`src/rtl/alu_pkg.sv`:
```
`default_nettype none
// ============================================================================
// Module      : alu_pkg
// Description : Shared opcode encodings and default constants for the ALU.
// Revision    : 1.0 - initial release
// ============================================================================
package alu_pkg;

    // Sixteen opcode encodings; RSVD_E/RSVD_F produce a zero result
    typedef enum logic [3:0] {
        AND    = 4'b0000,
        OR     = 4'b0001,
        XOR    = 4'b0010,
        NOR    = 4'b0011,
        NAND   = 4'b0100,
        NOT    = 4'b0101,
        ADD    = 4'b0110,
        SUB    = 4'b0111,
        SLT    = 4'b1000,
        MULT   = 4'b1001,
        DIV    = 4'b1010,
        MOD    = 4'b1011,
        SLA    = 4'b1100,
        SRA    = 4'b1101,
        RSVD_E = 4'b1110,
        RSVD_F = 4'b1111
    } alu_op_e;

    // Default fixed shift distance for SLA/SRA
    localparam int c_shamt_default = 4;

endpackage
`default_nettype wire

```
`src/rtl/alu_addsub.sv`:
```
`default_nettype none
// ============================================================================
// Module      : alu_addsub
// Description : WIDTH-bit adder/subtractor shared by ADD, SUB and SLT.
//               Subtraction is a + ~b + 1, so carry-out = 1 means no borrow.
// Revision    : 1.0 - initial release
// ============================================================================
module alu_addsub #(
    parameter int WIDTH = 32
) (
    input  logic [WIDTH-1:0] i_a,
    input  logic [WIDTH-1:0] i_b,
    input  logic             i_sub,
    output logic [WIDTH-1:0] o_sum,
    output logic             o_carry,
    output logic             o_overflow
);

    logic [WIDTH-1:0] w_b_eff;
    logic [WIDTH:0]   w_full;

    // Invert b and inject the +1 through the carry-in when subtracting
    assign w_b_eff = i_sub ? ~i_b : i_b;
    assign w_full  = {1'b0, i_a} + {1'b0, w_b_eff} + {{WIDTH{1'b0}}, i_sub};

    assign o_sum   = w_full[WIDTH-1:0];
    assign o_carry = w_full[WIDTH];

    // Signed overflow: both addends share a sign that the sum does not
    assign o_overflow = (i_a[WIDTH-1] == w_b_eff[WIDTH-1]) &&
                        (w_full[WIDTH-1] != i_a[WIDTH-1]);

endmodule
`default_nettype wire

```
`src/rtl/alu.sv`:
```
`default_nettype none
// ============================================================================
// Module      : alu
// Description : Parameterized signed integer ALU with registered result and
//               zero/negative/carryout/overflow flags, one result per clock.
//               Define ALU_MULDIV_EN to build the MULT/DIV/MOD hardware;
//               without it those opcodes return 0 like the reserved codes.
// Revision    : 1.0 - initial release
// ============================================================================
module alu
    import alu_pkg::*;
#(
    parameter int WIDTH = 32,
    parameter int SHAMT = c_shamt_default
) (
    input  logic                    clk,
    input  logic                    rst,
    input  logic signed [WIDTH-1:0] a,
    input  logic signed [WIDTH-1:0] b,
    input  logic        [3:0]       opcode,
    output logic signed [WIDTH-1:0] result,
    output logic                    zero,
    output logic                    negative,
    output logic                    carryout,
    output logic                    overflow
);

    generate
        if (!(WIDTH == 8 || WIDTH == 16 || WIDTH == 32)) begin : g_bad_width
            $error("alu: WIDTH must be 8, 16 or 32");
        end
        if (SHAMT < 0 || SHAMT >= WIDTH) begin : g_bad_shamt
            $error("alu: SHAMT must lie in 0..WIDTH-1");
        end
    endgenerate

    alu_op_e                 w_op;
    logic                    w_sub;
    logic [WIDTH-1:0]        w_sum;
    logic                    w_as_carry;
    logic                    w_as_ovf;
    logic                    w_lt;
    logic signed [WIDTH-1:0] w_result;
    logic                    w_carry;
    logic                    w_ovf;

    assign w_op  = alu_op_e'(opcode);
    // SLT reuses the subtractor: a < b is the sign of a-b corrected by overflow
    assign w_sub = (w_op == SUB) || (w_op == SLT);

    alu_addsub #(
        .WIDTH (WIDTH)
    ) u_addsub (
        .i_a        (a),
        .i_b        (b),
        .i_sub      (w_sub),
        .o_sum      (w_sum),
        .o_carry    (w_as_carry),
        .o_overflow (w_as_ovf)
    );

    assign w_lt = w_sum[WIDTH-1] ^ w_as_ovf;

`ifdef ALU_MULDIV_EN
    localparam logic [WIDTH-1:0] c_min_neg = {1'b1, {(WIDTH-1){1'b0}}};
    localparam logic [WIDTH-1:0] c_one     = {{(WIDTH-1){1'b0}}, 1'b1};

    logic signed [2*WIDTH-1:0] w_a_ext;
    logic signed [2*WIDTH-1:0] w_b_ext;
    logic signed [2*WIDTH-1:0] w_prod;
    logic        [WIDTH-1:0]   w_mul_lo;
    logic                      w_mul_ovf;
    logic                      w_div_zero;
    logic                      w_div_ovf;
    logic signed [WIDTH-1:0]   w_div_b;
    logic signed [WIDTH-1:0]   w_quot;
    logic signed [WIDTH-1:0]   w_rem;

    // Full-width signed product; overflow when the high half is not a sign extension
    assign w_a_ext   = {{WIDTH{a[WIDTH-1]}}, a};
    assign w_b_ext   = {{WIDTH{b[WIDTH-1]}}, b};
    assign w_prod    = w_a_ext * w_b_ext;
    assign w_mul_lo  = w_prod[WIDTH-1:0];
    assign w_mul_ovf = (w_prod[2*WIDTH-1:WIDTH] != {WIDTH{w_mul_lo[WIDTH-1]}});

    // Exception cases divide by 1 instead: min/-1 then yields min and 0 directly,
    // and divide-by-zero never reaches the divider
    assign w_div_zero = (b == '0);
    assign w_div_ovf  = (a == c_min_neg) && (b == '1);
    assign w_div_b    = (w_div_zero || w_div_ovf) ? c_one : b;
    assign w_quot     = a / w_div_b;
    assign w_rem      = a % w_div_b;
`endif

    // Opcode mux and ADD/SUB/MULT/DIV/MOD flag selection
    always_comb begin
        w_result = '0;
        w_carry  = 1'b0;
        w_ovf    = 1'b0;
        case (w_op)
            AND:  w_result = a & b;
            OR:   w_result = a | b;
            XOR:  w_result = a ^ b;
            NOR:  w_result = ~(a | b);
            NAND: w_result = ~(a & b);
            NOT:  w_result = ~a;
            ADD, SUB: begin
                w_result = w_sum;
                w_carry  = w_as_carry;
                w_ovf    = w_as_ovf;
            end
            SLT:  w_result = {{(WIDTH-1){1'b0}}, w_lt};
`ifdef ALU_MULDIV_EN
            MULT: begin
                w_result = w_mul_lo;
                w_ovf    = w_mul_ovf;
            end
            DIV: begin
                w_result = w_div_zero ? '0 : w_quot;
                w_ovf    = w_div_zero || w_div_ovf;
            end
            MOD: begin
                w_result = w_div_zero ? a : w_rem;
                w_ovf    = w_div_zero || w_div_ovf;
            end
`endif
            SLA:  w_result = a <<< SHAMT;
            SRA:  w_result = a >>> SHAMT;
            default: w_result = '0;
        endcase
    end

    // Output registers; reset clears everything immediately
    always_ff @(posedge clk or posedge rst) begin
        if (rst) begin
            result   <= '0;
            zero     <= 1'b0;
            negative <= 1'b0;
            carryout <= 1'b0;
            overflow <= 1'b0;
        end else begin
            result   <= w_result;
            zero     <= (w_result == '0);
            negative <= w_result[WIDTH-1];
            carryout <= w_carry;
            overflow <= w_ovf;
        end
    end

endmodule
`default_nettype wire

```
`config.mk`:
```
export PLATFORM = ihp-sg13g2
export DESIGN_NAME = alu
export DESIGN_NICKNAME = d
export VERILOG_FILES = /design/src/rtl/alu_pkg.sv /design/src/rtl/alu_addsub.sv /design/src/rtl/alu.sv
export SDC_FILE = /design/constraint.sdc
export NUM_CORES = 1
export LEC_CHECK = 0
export BUFFER_PORTS_ARGS = -buffer_cell sg13g2_buf_2
export CAP_MARGIN = 10
export CORE_AREA = 22 22 168 171
export CTS_CLUSTER_DIAMETER = 80
export DETAILED_ROUTE_END_ITERATION = 10
export DIE_AREA = 0 0 190 193
export GPL_TIMING_DRIVEN = 0
export PLACE_DENSITY_LB_ADDON = 0.15
export SLEW_MARGIN = 10
export SYNTH_ARGS = -nofsm -noshare
export SYNTH_HDL_FRONTEND = slang
export SYNTH_SLANG_ARGS = --single-unit
export TNS_END_PERCENT = 5
```
`constraint.sdc`:
```
create_clock -name clk -period 4.4 [get_ports clk]
set_input_delay 0.22 -clock clk [delete_from_list [all_inputs] [get_ports clk]]
set_output_delay 0.22 -clock clk [all_outputs]
set_load 0.01 [all_outputs]
```
* After elaboration in Yosys (flattened, before gate mapping) *
Cells that the tools add are included.

word-level totals
  register bits = 36
  input bits = 70
  output and inout port bits = 36
  word-level logic and storage cells = 36

operators by class
  add/subtract/negate cells = 2
  equal/unequal tests = 12
  muxes and demuxes = 4
  bitwise logic cells = 8
  reductions and logical operators = 5

operators by type and width
  cell                  number
  $pmux W32 S10         1
  $not A32 Y32          4
  $add A32 B32 Y33      1
  $add A33 B1 Y33       1
  $and A32 B32 Y32      1
  $logic_not A32 Y1     1
  $mux W32              1
  $or A32 B32 Y32       1
  $xor A32 B32 Y32      1
  $eq A4 B3 Y1 const B  4
  $eq A4 B4 Y1 const B  3
  $eq A4 B2 Y1 const B  2
  $eq A4 B1 Y1 const B  1
  $logic_not A4 Y1      1
  $mux W1               2
  $reduce_or A2 Y1      1
  $eq A1 B1 Y1          1
  $logic_and A1 B1 Y1   1
  $logic_or A1 B1 Y1    1
  $ne A1 B1 Y1          1
  $xor A1 B1 Y1         1

* Depth between registers and ports, before layout *
Gate-level depths: netlist of run 1.

  word-level depth = 10
  mapped depth = 26
  depth with buffers taken out = 18

* By module *
From an unflattened synthesis of run 1, not the netlist that was laid out.

second synthesis, totals
  cell total of the unflattened synthesis = 1316
  area total of the unflattened synthesis = 14505.8 µm²

modules (own cells, without submodules)
  module      times used  cells an instance  area each (µm²)  seq. area each (µm²)
  alu         1           610                7463.4           1714.6
  alu_addsub  1           706                7042.4           0.0

* Worst setup path after synthesis of run 1 *
OpenSTA, ideal clock, no wires.

  path type = input to register
  from = in opcode[2]
  to = reg zero
  setup time = 0.137 ns
  data arrival time = 3.057 ns
  data required time = 4.263 ns
  slack = 1.206 ns
  stages on the path = 24
  buffers on the path = 7
  cells stage by stage = buf_16 -> nor2b_2 -> buf_8 -> a22oi_1 -> buf_8 -> buf_16 -> buf_16 -> buf_1 -> xor2_1 -> o21ai_1 -> nor3_1 -> o21ai_1 -> o21ai_1 -> a221oi_1 -> or4_1 -> a21oi_1 -> a22oi_1 -> nor4_2 -> o21ai_1 -> nor3_1 -> or4_1 -> buf_2 -> mux2_1 -> nor4_2

on the way
  word-level cells in the longest chain between the ends = 10
  elaborated cells on any way between the ends = 22
  classes of those cells = add/sub: 2; eq/ne: 12; mux: 2; bitwise: 1; reduce/logical: 5

RTL lines
  what                                                 RTL line               RTL
  start, declared                                      alu.sv:20              input logic [3:0] opcode,
  $eq A4 B3 Y1 / $eq A4 B4 Y1 (equally long branches)  alu.sv:49, alu.sv:100
  $logic_or A1 B1 Y1                                   alu.sv:49              assign w_sub = (w_op == SUB) || (w_op == SLT);
  $mux W32                                             alu_addsub.sv:23       assign w_b_eff = i_sub ? ~i_b : i_b;
  $add A32 B32 Y33                                     alu_addsub.sv:24       assign w_full = {1'b0, i_a} + {1'b0, w_b_eff} + {{WIDTH{1'b0}}, i_sub};
  $add A33 B1 Y33                                      alu_addsub.sv:24
  $ne A1 B1 Y1                                         alu_addsub.sv:31       (w_full[WIDTH-1] != i_a[WIDTH-1]);
  $logic_and A1 B1 Y1                                  alu_addsub.sv:30       assign o_overflow = (i_a[WIDTH-1] == w_b_eff[WIDTH-1]) &&
  $xor A1 B1 Y1                                        alu.sv:62              assign w_lt = w_sum[WIDTH-1] ^ w_as_ovf;
  $pmux W32 S10 *                                      alu.sv:100             case (w_op)
  $logic_not A32 Y1 *                                  alu.sv:143             zero <= (w_result == '0);
  end signal, assigned                                 alu.sv:143
  end, declared                                        alu.sv:22              output logic zero,

Every way passes the cells marked *; elsewhere a longest branch is shown, timed or not.

* Final worst setup path of run 1 *
  from = in opcode[3]
  to = reg zero

on the way
  elaborated cells on any way between the ends = 22
  classes of those cells = add/sub: 2; eq/ne: 12; mux: 2; bitwise: 1; reduce/logical: 5

RTL lines
  what                                                 RTL line               RTL
  $eq A4 B3 Y1 / $eq A4 B4 Y1 (equally long branches)  alu.sv:49, alu.sv:100
  $logic_or A1 B1 Y1                                   alu.sv:49
  $mux W32                                             alu_addsub.sv:23
  $add A32 B32 Y33                                     alu_addsub.sv:24
  $add A33 B1 Y33                                      alu_addsub.sv:24
  $pmux W32 S10 *                                      alu.sv:100
  named net w_result[31]                               alu.sv:43              logic signed [WIDTH-1:0] w_result;
  $logic_not A32 Y1 *                                  alu.sv:143

The timed path passes the listed nets; every way through them passes the cells marked *.

==> results.cfg, run 1 <==
[critical_path]
end_kind = flip-flop
path_class = input pin to flip-flop
timing.critical_path.fanout_max = 8
arrival_time_reported_for_the_critical_path_endpoint_ps = 4200
startpoint_type = input pin
timing.critical_path.required_ps = 4430

[layout]
drive_above_1_share_pct = 10.7
layout.cells.most_common = buf_1
finish.cell_count_without_fillers = 1358
commonest_cells_after_routing_fill_and_taps_aside = 210 x buf_1, 162 x o21ai_1, 98 x nand2_1
syn_to_final_growth_pct = 14.2
design.final.nets = 1425
antenna_cells_inserted = 0

[timing]
worstMarginPinSlew_ps = 356
slew-limit-headroom_pct = 85.8
hold_violations_final = 0
achievable-frequency_ghz = 0.240
setup_repair_after_global_routing_missed_its_margin = no
timing.hold.ws_ps = 347
fin_crit_sh_pct = 94.7
worst_slack_ps = 233
slew_viol_final = 0
final-setup-viol-count = 0
layout_min_cycle_time_ps = 4170
fanout_violations = 0

[min_path]
worstHoldPathType = input pin to flip-flop

[floorplanning]
tap_cell_count = 0
floorplan.die_area_mm2 = 0.0367
ioPinCount = 106
fp.dieW_um = 190
placeableCoreArea_mm2 = 0.0215
initial_core_util_pct = 60.5
die_y_um = 193
num_rows = 39

[clock_network]
cts-hold-fix-buffers = 0
cts_root_buffer = buf_8
cts.clk_slew.worst_paths_ps = 30
cts.htree.levels = 3
clkSinkCount = 35
cts.path.max_buffers = 2
tritoncts = done
tritoncts.num_buffers = 9

[synthesis]
postSynthCellCount = 1158
synth.distinct_cells = 38
synth-seq-cells = 35
syn_area_mm2 = 0.0130
synth_top_flop_cell = dfrbpq_1
synthesis.area_per_instance_um2 = 11.2
ys_warn_count = 1
syn-num-nets = 1228
share_of_synthesized_area_occupied_by_flip_flops_and_latches_pct = 13.2

[grt]
first_global_vias = 8560
antenna_found_initial = 0
gr-usage-all-layers_pct = 14.5
global_route_wire_length_before_repair_um = 60400
grt.overflow.total = 0
grt_max_degree = 9

[routing]
count_of_tritonroute_iterations_in_the_first_routing_pass = 5
drt-wirelength-per-cell_um = 30.1
viasPerCell = 7.04
drt_iter0_drc = 990
postRouteWirelength_um = 40900
route.antenna.remaining_nets = 0
route.vias.total = 9560
drc_errors = 0

[pwr]
total_leakage_power_nw = 481
power_report.internal_total_w = 0.000886
total_switching_power_w = 0.000476
p_clk_share_pct = 17.9
comb_power_share_pct = 46.6
seq_power_share_pct = 35.5
powerDensity_mw_per_mm2 = 91.7
maximum_vdd_drop_mv = 2.75
power.share.switching_pct = 34.9

[placed_design]
port_buffers = 61
place_ws_ps = -1480
number_of_placed_instances_taps_included = 1332
gp_congestion = 0.550
dp_hpwl_um = 33700

[status]
outcome = finished clean

[run]
drv.max_cap_violation_count = 0
[registers in the layout, summed over array words and instances (netlist names)]
name / count
negative: 1
overflow: 1
result: 31
carryout: 1
zero: 1
[routing by layer]
| metal | up-vias | wire length (µm) | part of all wire, % | GRT usage, % |
|---|---|---|---|---|
| Metal5 | - | 307 | 0.75 | 0.0574 |
| Metal4 | 38 | 5280 | 13 | 1.60 |
| Metal3 | 755 | 17300 | 42 | 21.6 |
| Metal2 | 4278 | 17900 | 44 | 36.7 |
| Metal1 | 4489 | - | - | - |
[stage by stage]
stage	total power (W)	setup TNS [ps]	cell area, µm²	utilization, %
3_5_place_dp	0.00109	-12570	14400	66.9
6_report	0.00136	0	14900	69.1
4_1_cts	0.00134	0	14700	68.5
2_1_floorplan	0.000902	0	13000	-
3_3_place_gp	0.00105	0	13600	63.0
5_1_grt	0.00143	0	14900	69.1
[power groups by stage]
stage	clock, W	combinational (W)	sequential, W
after floorplan	0	0.000406	0.000496
after global placement	0	0.000562	0.000487
after detailed placement	0	0.000602	0.000487
after CTS	0.000247	0.000611	0.000484
after global routing	0.000261	0.000683	0.000486
final	0.000244	0.000635	0.000484
[area by class of cell]
cell class | count | area (µm²)
multi-input combinational | 938 | 9680
fill | 1239 | 6660
sequential | 35 | 1710
timing repair buffer | 186 | 1550
buffer | 140 | 1430
inverter | 45 | 249
clock buffer | 9 | 212
clock inverter | 5 | 27.2
[cells in the mapped netlist (19+ instances only)]
master	count	area, µm²
nor3_1	29	263
a21oi_1	84	762
inv_1	43	234
a221oi_1	43	624
buf_1	103	748
nand4_1	20	218
xor2_1	31	450
o21ai_1	162	1470
a22oi_1	62	673
or2_1	24	218
and2_1	21	191
nor2_1	92	668
nor2b_1	24	218
dfrbpq_1	35	1710
xnor2_1	75	1090
nand3_1	54	490
nand2b_1	25	227
mux2_1	19	345
nand2_1	98	711
[worst paths after layout]
check / start / end / slack, ps / depth (start not counted)
max in group asynchronous: rst / result[27] / 3550 / 4
min in group asynchronous: rst / result[9] / 550 / 3
worst min-delay path: opcode[3] / result[12] / 350 / 3
worst max-delay path: opcode[3] / zero / 230 / 23
[logic make-up (layout without fill, tap and decap cells)]
family,count (synthesis),after routing,synth area share [%]
AND/OR/NAND/NOR,440,440,30.1
AO/OA/AOI/OAI,371,371,29.1
buffers and inverters,185,385,12.8
XOR/XNOR,106,106,11.8
flip-flops,35,35,13.2
multiplexers,21,21,2.96
[worst max-delay path: stages]
cell and delay [ps]:
buf_8 60, buf_4 120, nor2b_2 200, nand2_1 280, nand2_1 70, buf_1 160, buf_2 210, a221oi_1 110
a221oi_1 250, o21ai_1 200, o21ai_1 220, nand4_1 230, buf_4 150, nand4_1 50, nand4_1 210, a221oi_1 230
nand3b_1 170, a22oi_1 110, nor4_2 240, o21ai_1 220, o21ai_1 140, nand4_1 210, nor4_2 150
[repair_timing]
item | in CTS | in global routing
endpoints found under the setup margin | 16 | 3
pin swaps | 3 | 10
resized for setup | 21 | 13
setup buffers | 4 | 8
cloned | 0 | 0
No activity file was read; power rests on OpenSTA's default activity.
==> inputs of run 2 (changes only) <==
--- a/config.mk
+++ b/config.mk
@@ -7,10 +7,10 @@
 export LEC_CHECK = 0
 export BUFFER_PORTS_ARGS = -buffer_cell sg13g2_buf_2
 export CAP_MARGIN = 10
-export CORE_AREA = 22 22 168 171
+export CORE_AREA = 22 22 177 180
 export CTS_CLUSTER_DIAMETER = 80
 export DETAILED_ROUTE_END_ITERATION = 10
-export DIE_AREA = 0 0 190 193
+export DIE_AREA = 0 0 199 202
 export GPL_TIMING_DRIVEN = 0
 export PLACE_DENSITY_LB_ADDON = 0.15
 export SLEW_MARGIN = 10
==> results.cfg, run 2 (synthesized netlist as in run 1, its figures left out) <==
[floorplanning]
initial_core_util_pct = 54.3
num_rows = 41
ioPinCount = 106
die_y_um = 202
tap_cell_count = 0
placeableCoreArea_mm2 = 0.0240
fp.dieW_um = 199
floorplan.die_area_mm2 = 0.0402

[timing]
slew-limit-headroom_pct = 86.4
slew_viol_final = 0
worstMarginPinSlew_ps = 342
timing.hold.ws_ps = 308
achievable-frequency_ghz = 0.240
hold_violations_final = 0
layout_min_cycle_time_ps = 4170
final-setup-viol-count = 0
fanout_violations = 0
fin_crit_sh_pct = 94.9

[critical_path]
timing.critical_path.fanout_max = 8
timing.critical_path.required_ps = 4440
end_kind = flip-flop
path_class = input pin to flip-flop
arrival_time_reported_for_the_critical_path_endpoint_ps = 4210
startpoint_type = input pin

[min_path]
worstHoldPathType = input pin to flip-flop
worst_hold_path.num_cells = 3

[layout]
antenna_cells_inserted = 0
layout.cells.most_common = buf_1
fill_cells = 1427
commonest_cells_after_routing_fill_and_taps_aside = 207 x buf_1, 162 x o21ai_1, 98 x nand2_1
finish.cell_count_without_fillers = 1354
finish.utilization_pct = 62.0
design.final.nets = 1421
drive_above_1_share_pct = 10.6
max_reg_flops = 31
largest-register = result
syn_to_final_growth_pct = 14.2

[routing]
route.antenna.remaining_nets = 0
route.vias.total = 9511
count_of_tritonroute_iterations_in_the_first_routing_pass = 5
viasPerCell = 7.02
drt-wirelength-per-cell_um = 30.5
dr_wl_metal4_um = 4140
drc_errors = 0
metal3RoutedLength_um = 19100
drt_iter0_drc = 862
routedLengthmetal2_um = 18000
postRouteWirelength_um = 41300

[grt]
global_route_wire_length_before_repair_um = 61300
first_global_vias = 8703
grt.overflow.total = 0
gr-usage-all-layers_pct = 13.3
grt_max_degree = 9
antenna_found_initial = 0

[pwr]
total_leakage_power_nw = 633
power.share.switching_pct = 34.9
powerDensity_mw_per_mm2 = 91.8
power_report.internal_total_w = 0.000886
maximum_vdd_drop_mv = 3.79
total_switching_power_w = 0.000476
comb_power_share_pct = 46.2
p_clk_share_pct = 18.3
seq_power_share_pct = 35.5

[clock_network]
tritoncts.num_buffers = 9
cts.clk_slew.worst_paths_ps = 30
cts-hold-fix-buffers = 0
cts.path.max_buffers = 2
cts_root_buffer = buf_8
tritoncts = done
clkSinkCount = 35
cts.htree.levels = 3

[status]
outcome = finished clean

[placed_design]
number_of_placed_instances_taps_included = 1331
dp_hpwl_um = 34000
port_buffers = 61
gp_congestion = 0.534

[run]
drv.max_cap_violation_count = 0
-- run 2: cell count changes in the layout (fill, tap and decap cells not counted), sizes merged --
| cell | previous run | this run |
|---|---|---|
| buf | 335 | 331 |
-- run 2: worst max-delay path: stages --
cell and delay (ps):
buf_8 60, buf_2 150, nor2b_2 150, buf_1 130, nand2_1 270, nand2_1 70, buf_1 190, buf_2 250
a221oi_1 130, a221oi_1 240, o21ai_1 240, o21ai_1 200, nand4_1 190, buf_4 140, nand4_1 50, nand4_1 120
buf_2 120, a221oi_1 130, nand3b_1 140, a22oi_1 110, nor4_2 250, o21ai_1 200, o21ai_1 130, nand4_1 180
nor4_2 130
-- run 2: worst paths after layout --
kind | to | startpoint | slack (ps)
max | zero | opcode[3] | 230
min | carryout | a[30] | 310
max in group asynchronous | result[21] | rst | 3480
min in group asynchronous | result[27] | rst | 320
-- run 2: per-layer routing --
layer	GRT usage, %	vias up	share of wire [%]
Metal4	0.761	13	10
Metal1	-	4475	-
Metal5	0	-	0.14
Metal2	31.4	4401	44
Metal3	21.9	622	46
-- run 2: area by class of cell --
type	count	area [µm²]	share of cell area (%)
clock inverter	5	27.2	0.183
clock buffer	9	212	1.43
buffer	140	1440	9.68
multi-input combinational	938	9680	65.2
sequential	35	1710	11.5
inverter	45	249	1.67
timing repair buffer	182	1530	10.3
-- run 2: through the flow --
stage | worst slack (ps) | TNS [ps] | instance area [µm²] | total power (W)
5_1_grt | -3.98 | -3.98 | 14900 | 0.00143
3_5_place_dp | -1720 | -15710 | 14400 | 0.00108
4_1_cts | 30.6 | 0 | 14800 | 0.00134
3_3_place_gp | 56.5 | 0 | 13600 | 0.00105
6_report | 226 | 0 | 14900 | 0.00136
2_1_floorplan | 1210 | 0 | 13000 | 0.000902
-- run 2: power by group through the flow --
stage | Combinational [W] | Clock [W] | Sequential (W)
2_1_floorplan | 0.000406 | 0 | 0.000496
3_3_place_gp | 0.000564 | 0 | 0.000487
3_5_place_dp | 0.000598 | 0 | 0.000487
4_1_cts | 0.000608 | 0.000251 | 0.000484
5_1_grt | 0.000679 | 0.000266 | 0.000485
6_report | 0.000630 | 0.000250 | 0.000483
-- run 2: what timing repair did --
item / in CTS / in global routing
gates resized for setup: 27 / 8
setup buffers: 3 / 6
pin swaps: 7 / 8
setup endpoints to repair: 17 / 4
==> inputs of run 3 (changes only) <==
--- a/config.mk
+++ b/config.mk
@@ -5,13 +5,13 @@
 export SDC_FILE = /design/constraint.sdc
 export NUM_CORES = 1
 export LEC_CHECK = 0
+export ABC_AREA = 1
 export BUFFER_PORTS_ARGS = -buffer_cell sg13g2_buf_2
 export CAP_MARGIN = 10
-export CORE_AREA = 22 22 177 180
+export CORE_AREA = 20 20 147 150
 export CTS_CLUSTER_DIAMETER = 80
 export DETAILED_ROUTE_END_ITERATION = 10
-export DIE_AREA = 0 0 199 202
-export GPL_TIMING_DRIVEN = 0
+export DIE_AREA = 0 0 167 170
 export PLACE_DENSITY_LB_ADDON = 0.15
 export SLEW_MARGIN = 10
 export SYNTH_ARGS = -nofsm -noshare
==> results.cfg, run 3 <==
[timing]
layout_min_cycle_time_ps = 3620
achievable-frequency_ghz = 0.276
setup_repair_after_global_routing_missed_its_margin = no
tns_ps = 0
fin_crit_sh_pct = 82.2
fanout_violations = 0
slew_viol_final = 0
hold_violations_final = 0
slew-limit-headroom_pct = 82.4
final-setup-viol-count = 0
worstMarginPinSlew_ps = 440

[floorplanning]
num_rows = 33
initial_core_util_pct = 55.1
fp.dieW_um = 167
die_y_um = 170
ioPinCount = 106
placeableCoreArea_mm2 = 0.0158
tap_cell_count = 0
floorplan.die_area_mm2 = 0.0284

[layout]
layout.cells.most_common = nor2_1
design.final.nets = 1053
antenna_cells_inserted = 0
post-route-cell-area_mm2 = 0.00988
syn_to_final_growth_pct = 13.5
fill_cells = 919
commonest_cells_after_routing_fill_and_taps_aside = 137 x nor2_1, 133 x inv_1, 107 x o21ai_1
drive_above_1_share_pct = 16.0
max_reg_flops = 31
largest-register = result

[grt]
global_route_wire_length_before_repair_um = 37500
gr-usage-all-layers_pct = 11.2
grt_max_degree = 9
first_global_vias = 5886
grt.overflow.total = 0
antenna_found_initial = 0

[clock_network]
tritoncts.num_buffers = 9
cts.path.max_buffers = 2
cts.htree.levels = 3
cts-hold-fix-buffers = 0
tritoncts = done
post-cts-setup-buffers = 0
post_cts.resized_instances = 0
cts.clk_slew.worst_paths_ps = 50
cts_root_buffer = buf_4
clkSinkCount = 35

[critical_path]
critical-path-top-cell-by-count = nand2_1
startpoint_type = input pin
end_kind = flip-flop
timing.critical_path.required_ps = 4510
crit_slowest_cell = nor2b_2
path_class = input pin to flip-flop
timing.critical_path.fanout_max = 8
slowest_delay_ps = 150
arrival_time_reported_for_the_critical_path_endpoint_ps = 3730

[pwr]
total_leakage_power_nw = 411
maximum_vdd_drop_mv = 4.10
powerDensity_mw_per_mm2 = 101

[min_path]
min_delay_worst_endpoint = result[7]
worstHoldPathType = input pin to flip-flop
hold_path.startpoint = a[11]
worst_hold_path.num_cells = 3

[routing]
drc_errors = 0
viasPerCell = 6.40
count_of_tritonroute_iterations_in_the_first_routing_pass = 5
route.vias.total = 6311
postRouteWirelength_um = 24100
drt_iter0_drc = 420
drt-wirelength-per-cell_um = 24.4
route.antenna.remaining_nets = 0

[run]
drv.max_cap_violation_count = 0

[synthesis]
yosys-top-cells-area = dfrbpq_1 20%, nor2_1 11%, o21ai_1 11%, nand2_1 8.5%, inv_1 8.0%
syn-num-nets = 924
share_of_synthesized_area_occupied_by_flip_flops_and_latches_pct = 19.7
syn_area_mm2 = 0.00871
synth_area_leader = dfrbpq_1
synth.top_cell.area_share_pct = 19.7
synth.distinct_cells = 29
ys_warn_count = 1
postSynthCellCount = 854
synth_top_flop_cell = dfrbpq_1
synth_most_common_cell = nor2_1
synth.top_cells.by_count = 137 x nor2_1, 128 x inv_1, 107 x o21ai_1
synthesis.area_per_instance_um2 = 10.2
synth-seq-cells = 35

[placed_design]
port_buffers = 105
gp_congestion = 0.534
dp_hpwl_um = 19700
placed_area_mm2 = 0.00972

[status]
outcome = finished clean
==> run 3: cell types whose count changed after synthesis, moves of 24 or more <==
cell | previous run | this run
or2_1 | 24 | 0
a21oi_1 | 84 | 52
nand2_2 | 0 | 26
a22oi_1 | 62 | 4
nor2_1 | 92 | 137
inv_1 | 43 | 128
xnor2_1 | 75 | 33
buf_1 | 103 | 27
o21ai_1 | 162 | 107
xor2_1 | 31 | 1
==> run 3: where the power goes <==
group          total [W]  switching, W  internal, W
Clock           0.000175     0.0000963    0.0000787
Combinational   0.000344      0.000213     0.000131
Sequential      0.000482    0.00000596     0.000476
==> run 3: per-layer routing <==
| layer | GRT usage, % | wire [µm] |
|---|---|---|
| Metal5 | 0 | 50 |
| Metal3 | 17.6 | 10600 |
| Metal2 | 28.3 | 11200 |
| Metal4 | 0.483 | 2150 |
==> run 3: worst max-delay path, delay by kind of cell <==
family / cells / cell delay [ps]
xor+xnor: 1 / 100
compound gates: 1 / 140
buf+inv: 1 / 80
simple gates: 41 / 3190
==> run 3: logic make-up after synthesis <==
group / synth area share, %
and+or+nand+nor: 42.2
AOI/OAI and AO/OA: 20.7
buffers and inverters: 11.7
DFF: 19.7
xor gates and xnor gates: 5.67
==> run 3: area by class of cell <==
cell class	instances	area (µm²)	share of cell area, %
sequential	35	1710	17.4
inverter	138	769	7.79
clock buffer	9	131	1.32
timing repair buffer	148	1260	12.8
clock inverter	5	27.2	0.275
multi-input combinational	651	5970	60.5
==> run 3: how the worst max path moves through the flow <==
stage / endpoint / depth (start not counted) / start
after floorplan: zero / 39 / opcode[0]
after global placement: zero / 39 / opcode[1]
after detailed placement: zero / 42 / opcode[1]
after CTS: zero / 42 / opcode[1]
after global routing: zero / 39 / opcode[1]
final: zero / 44 / opcode[1]
==> run 3: through the flow <==
step | worst slack [ps] | hold slack, ps | util, % | total power (W) | instances
global route | 445 | 249 | 62.5 | 0.00106 | 986
finish | 782 | 259 | 62.5 | 0.00100 | 986
floorplan | 1280 | 373 | - | 0.000708 | 854
global placement | 849 | 450 | 61.5 | 0.000818 | 972
detailed placement | 618 | 449 | 61.5 | 0.000826 | 972
CTS | 851 | 247 | 62.5 | 0.00100 | 986
